### config.mk
export PLATFORM = asap7
export DESIGN_NAME = ping_pong_sample_buffer
export DESIGN_NICKNAME = d
export VERILOG_FILES = /design/src/rtl/ping_pong_sample_buffer.sv
export SDC_FILE = /design/constraint.sdc
export NUM_CORES = 2
export LEC_CHECK = 0
export ABC_AREA = 1
export BUFFER_PORTS_ARGS = -buffer_cell BUFx2_ASAP7_75t_R
export CAP_MARGIN = 20
export CORE_MARGIN = 1.2
export CORE_UTILIZATION = 25
export CORNER = TC
export DETAILED_ROUTE_END_ITERATION = 10
export MAX_ROUTING_LAYER = M5
export SYNTH_ARGS = -nofsm -noshare
export SYNTH_HDL_FRONTEND = slang
export SYNTH_SLANG_ARGS = --single-unit
### constraint.sdc
# times in ps, capacitances in fF
create_clock -name clk -period 915 [get_ports clk]
set_clock_uncertainty 15 [all_clocks]
set_input_delay 45.75 -clock clk [delete_from_list [all_inputs] [get_ports clk]]
set_output_delay 45.75 -clock clk [all_outputs]
set_load 2 [all_outputs]
### src/rtl/ping_pong_sample_buffer.sv
// Ping-pong sample buffer: fills one bank with a fixed-length frame while the
// other bank is streamed out. Both bank words at the read address are
// presented, together with the read-bank select, for a downstream 2:1 MUX.
module ping_pong_sample_buffer #(
  parameter int BITS   = 16,
  parameter int DEPTH  = 64,
  parameter int ADDR_W = $clog2(DEPTH)
) (
  input  logic            clk,
  input  logic            rst_n,
  input  logic            flush,
  input  logic            in_valid,
  input  logic [BITS-1:0] in_data,
  output logic            in_ready,
  output logic [BITS-1:0] bank_a_data,
  output logic [BITS-1:0] bank_b_data,
  output logic            bank_sel,
  output logic            out_valid,
  input  logic            out_ready,
  output logic            out_last,
  output logic [7:0]      frame_cnt
);

  localparam logic [ADDR_W-1:0] LAST_ADDR = ADDR_W'(DEPTH - 1);

  // Sample storage; contents deliberately carry no reset.
  logic [BITS-1:0]   bank_a_r [DEPTH];
  logic [BITS-1:0]   bank_b_r [DEPTH];

  logic [1:0]        full_r;
  logic              wr_bank_r;
  logic              rd_bank_r;
  logic [ADDR_W-1:0] wr_addr_r;
  logic [ADDR_W-1:0] rd_addr_r;
  logic [7:0]        frame_cnt_r;

  logic              in_ready_s;
  logic              out_valid_s;
  logic              wr_fire_s;
  logic              rd_fire_s;
  logic              wr_done_s;
  logic              rd_done_s;
  logic [1:0]        full_nxt_s;

  // Handshake decode; a bank is writable only when empty, readable only when full.
  always_comb begin
    in_ready_s  = ~full_r[wr_bank_r];
    out_valid_s = full_r[rd_bank_r];
    wr_fire_s   = in_valid && in_ready_s;
    rd_fire_s   = out_valid_s && out_ready;
    wr_done_s   = wr_fire_s && (wr_addr_r == LAST_ADDR);
    rd_done_s   = rd_fire_s && (rd_addr_r == LAST_ADDR);
  end

  // Bank full flags; a completing write and a completing read always hit different banks.
  always_comb begin
    full_nxt_s = full_r;
    if (wr_done_s) begin
      full_nxt_s[wr_bank_r] = 1'b1;
    end else begin
      full_nxt_s[wr_bank_r] = full_r[wr_bank_r];
    end
    if (rd_done_s) begin
      full_nxt_s[rd_bank_r] = 1'b0;
    end else begin
      full_nxt_s[rd_bank_r] = full_nxt_s[rd_bank_r];
    end
  end

  // Output drive straight from state so the MUX sees the read word in the same cycle.
  always_comb begin
    in_ready    = in_ready_s;
    out_valid   = out_valid_s;
    bank_sel    = rd_bank_r;
    out_last    = out_valid_s && (rd_addr_r == LAST_ADDR);
    bank_a_data = bank_a_r[rd_addr_r];
    bank_b_data = bank_b_r[rd_addr_r];
    frame_cnt   = frame_cnt_r;
  end

  // Control state: async reset and flush clear everything except bank contents.
  always_ff @(posedge clk or negedge rst_n) begin
    if (!rst_n) begin
      full_r      <= 2'b00;
      wr_bank_r   <= 1'b0;
      rd_bank_r   <= 1'b0;
      wr_addr_r   <= {ADDR_W{1'b0}};
      rd_addr_r   <= {ADDR_W{1'b0}};
      frame_cnt_r <= 8'd0;
    end else if (flush) begin
      full_r      <= 2'b00;
      wr_bank_r   <= 1'b0;
      rd_bank_r   <= 1'b0;
      wr_addr_r   <= {ADDR_W{1'b0}};
      rd_addr_r   <= {ADDR_W{1'b0}};
      frame_cnt_r <= 8'd0;
    end else begin
      full_r <= full_nxt_s;
      if (wr_fire_s) begin
        if (wr_done_s) begin
          wr_addr_r <= {ADDR_W{1'b0}};
          wr_bank_r <= ~wr_bank_r;
        end else begin
          wr_addr_r <= wr_addr_r + ADDR_W'(1);
          wr_bank_r <= wr_bank_r;
        end
      end else begin
        wr_addr_r <= wr_addr_r;
        wr_bank_r <= wr_bank_r;
      end
      if (rd_fire_s) begin
        if (rd_done_s) begin
          rd_addr_r   <= {ADDR_W{1'b0}};
          rd_bank_r   <= ~rd_bank_r;
          frame_cnt_r <= frame_cnt_r + 8'd1;
        end else begin
          rd_addr_r   <= rd_addr_r + ADDR_W'(1);
          rd_bank_r   <= rd_bank_r;
          frame_cnt_r <= frame_cnt_r;
        end
      end else begin
        rd_addr_r   <= rd_addr_r;
        rd_bank_r   <= rd_bank_r;
        frame_cnt_r <= frame_cnt_r;
      end
    end
  end

  // Sample capture into the bank currently being filled; flush suppresses the write.
  always_ff @(posedge clk) begin
    if (wr_fire_s && !flush) begin
      if (wr_bank_r) begin
        bank_b_r[wr_addr_r] <= in_data;
      end else begin
        bank_a_r[wr_addr_r] <= in_data;
      end
    end
  end

endmodule

==> impl_results.md <==
* Largest net degree at the start of global routing at 110
* Final worst-path cycle share at between 80% and 90%
* Total GRT Usage at under 10%
* Main flop type after synthesis: DFFHQNx1
* Top post-synthesis cells by count: NOR2x1 (2,939), DFFHQNx1 (2,048), AO21x1 (1,101)
* Nets@finish at approximately 11k
* DIE AREA at approximately 6500 µm²
* Synth-to-Final Area Change at 1.20%
* Synthesized instance count at between 10k and 15k
* Worst VDD drop at approximately 2.2 mV
* Final setup vio count at 0
* Multi-input logic area at roughly 810 µm²
* Worst-path cell chain: BUFx10 -> BUFx10 -> BUFx3 -> NOR2x1 -> OAI21x1 -> AOI21x1 -> OAI21x1 -> AOI21x1 -> OAI21x1 -> NAND2x1 -> BUFx2
* Crit path max fanout at between 80 and 90
* Yosys warns at 1
* Avg Cell Area, Syn at 0.131 µm²
* Wl on M2 at 17,000 µm
* PD cells at between 3000 and 4000 nW/µm²
* Count leader, synth: NOR2x1
* CTS Sinks at between 2k and 2.5k
* Routed WL per cell at 3.06 µm
* CP max stage delay at ~81 ps
* Synth area leader: DFFHQNx1
* Antenna viol nets, final at 0
* Flops & latches, synth at 2,072
* Initial core utilization at roughly a quarter
* Critical path origin: rd_addr_r[0]
* Asr flop ratio synth at 1.16%
* N_diodes at 0
* CP arrival at between 600 and 700 ps
* Register Area at 606 µm²
* Max H-tree Level at 3
* Crit Path Class: reg -> out
* Vias in the first global route at around 83k
* M3 wire len at between 15,000 and 20,000 µm
* Worst hold path class: in -> reg
* R2r setup slk at 380 ps
* Clock transition at path regs at 16 ps
* Slew margin rel. at 3.09%
* Unrepaired setup endpoints after global routing: no
* P_leak at 1.59 µW
* Die height at 80.7 µm
* Crit path to: bank_b_data[11]
* Final min period at 734 ps
* # IOs at between 60 and 70
* Reg-to-Reg Start: wr_bank_r
* Post-Route WL at 37,200 µm
* Vias at approximately 97k
* Global-route wire length before repair at around 53,000 µm
* Layout cell share with drive strength beyond 1 at about 18%
* Max Root-Sink Buffers at 3
* R2R cell count at 11
* Initial DRC Count at between 1.5k and 2k
* Port buffer count at 64
* Fillers at about 25k
* Postcts setup bufs at 0
* Final Hold Viols at 0
* Vias per cell at ~8.0
* Synth area leaders: DFFHQNx1 (39%), NOR2x1 (17%), AO21x2 (7.1%)
* TNS Setup at 0 ps
* Fmax at between 1000 and 1500 MHz
* Clock tree root driver cell: BUFx16f
* CP Capture Type: output pin
* CP required at about 850 ps
* Post-synth top area share at 39.0%
* Drt pass-1 iters at 5
* Total congestion overflow at 0
* RePlAce Congestion at around 0.6
* Sequential share of the synthesized area at just under 40%
* Outcome: finished clean
* Clk Latency, worst-skew pair at approximately 120 ps
* Synthesized area at between 1500 and 2000 µm²
* Synth unique cells at 31
* DIE WIDTH at 80.7 µm
* Clock buffer count from CTS at roughly 100
* Post-DP HPWL at between 20,000 and 25,000 µm
* Pre-CTS setup slack at 331 ps
* Max-cap violations at 0
* Cell mode on critical path: OAI21x1
* Final worst slack at around 180 ps
* RR Endpoint: bank_a_r[33][3]
* Slew at the pin closest to its max-slew limit at between 300 and 400 ps
* Slew Viols, Final at 0
* Crit-path slowest cell: BUFx10
* Core footprint at just over 6000 µm²
* Crit start category: flop
* CTS tree: done
* M4 wire len at around 2700 µm
* Rows at 289
* DRC violations left at 0
-- through the flow --
step	util, %	power, µW	area, µm²	hold slack, ps	instances
final	25.4	5370	1550	14.2	12200
after global routing	25.4	5470	1550	4.74	12200
after CTS	25.4	5390	1550	0.0923	12200
after floorplan	-	3030	1530	9.59	11700
after global placement	24.3	3070	1480	43.0	11900
after detailed placement	24.3	3070	1480	45.6	11900
-- repair_timing --
action | in CTS | in global routing
resized for setup | 0 | 0
hold endpoints to repair | 541 | 0
hold buffers | 71 | 0
setup endpoints to repair | 0 | 0
-- worst min-delay path by stage --
| stage | slack (ps) | from | cells after the start | to |
|---|---|---|---|---|
| 3_5_place_dp | 46 | frame_cnt[3] | 1 | frame_cnt[3] |
| 4_1_cts | 0.09 | out_ready | 7 | rd_addr_r[0] |
| 2_1_floorplan | 10 | rst_n | 0 | bank_sel |
| 5_1_grt | 5 | in_data[6] | 3 | bank_a_r[10][6] |
| 3_3_place_gp | 43 | frame_cnt[3] | 1 | frame_cnt[3] |
| 6_report | 14 | in_data[6] | 3 | bank_a_r[9][6] |
-- per-layer routing --
layer | share of wire [%] | track usage, %
M7 | 0 | -
M6 | 0 | -
M5 | 1.1 | 0.548
M4 | 7.2 | 1.19
M3 | 46 | 12.9
M2 | 46 | 17.5
-- power by group --
part / internal [µW] / leakage (µW) / switching [µW] / total (µW)
sequential: 2720 / 0.438 / 31.7 / 2760
clock: 1410 / 0.0949 / 978 / 2390
combinational: 94.0 / 1.06 / 134 / 229
total: 4230 / 1.59 / 1140 / 5370
-- cell families (layout without fill, tap and decap cells) --
group,after synthesis,in the layout,share of synthesized area [%]
AND/OR/NAND/NOR,4293,4293,25.0
buffers and inverters,1276,697,7.38
AO/OA/AOI/OAI,4062,4062,28.0
flip-flops,2072,2072,39.6
other,1,24,0.00286
-- final cells by class --
cell class              instances  share of cell area, %
clock buffers                 170                   3.72
clock inverters                21                  0.169
inverters                     191                  0.557
multi-input cells            8355                   52.4
flip-flops and latches       2072                   39.1
well taps                    1014                   1.91
tie cells                      24                 0.0677
repair buffers                315                   2.06
-- state kept, by name, summed over array words and instances, names as in the netlist --
name / flops
bank_a_r: 1024
wr_bank_r: 1
rd_addr_r: 6
bank_b_r: 1024
bank_sel: 1
full_r: 2
wr_addr_r: 6
frame_cnt: 8
-- critical path, delay by kind of cell, from the launching register on --
family | cells | cell delay, ps
flip-flops | 1 | 73
AO/OA/AOI/OAI | 5 | 113
buffers and inverters | 4 | 248
AND/OR/NAND/NOR | 2 | 56
-- layout by cell type (no fill, tap or decap), drive strengths merged --
master	netlist	final
OA21	23	23
AO21	2171	2171
OR2	50	50
TIEHI	1	24
AOI221	2	2
NOR3	3	3
OAI21	864	864
DFFASRHQN	24	24
AOI211	54	54
BUF	1085	485
INV	191	210
NAND2	876	876
DFFHQN	2048	2048
CKINVDC	0	2
AND2	260	260
OA22	1	1
OA211	2	2
OR3	6	6
AOI22	11	11
NOR2	3060	3060
AND3	38	38
AOI21	934	934
Power figures use the tool's default switching activity.
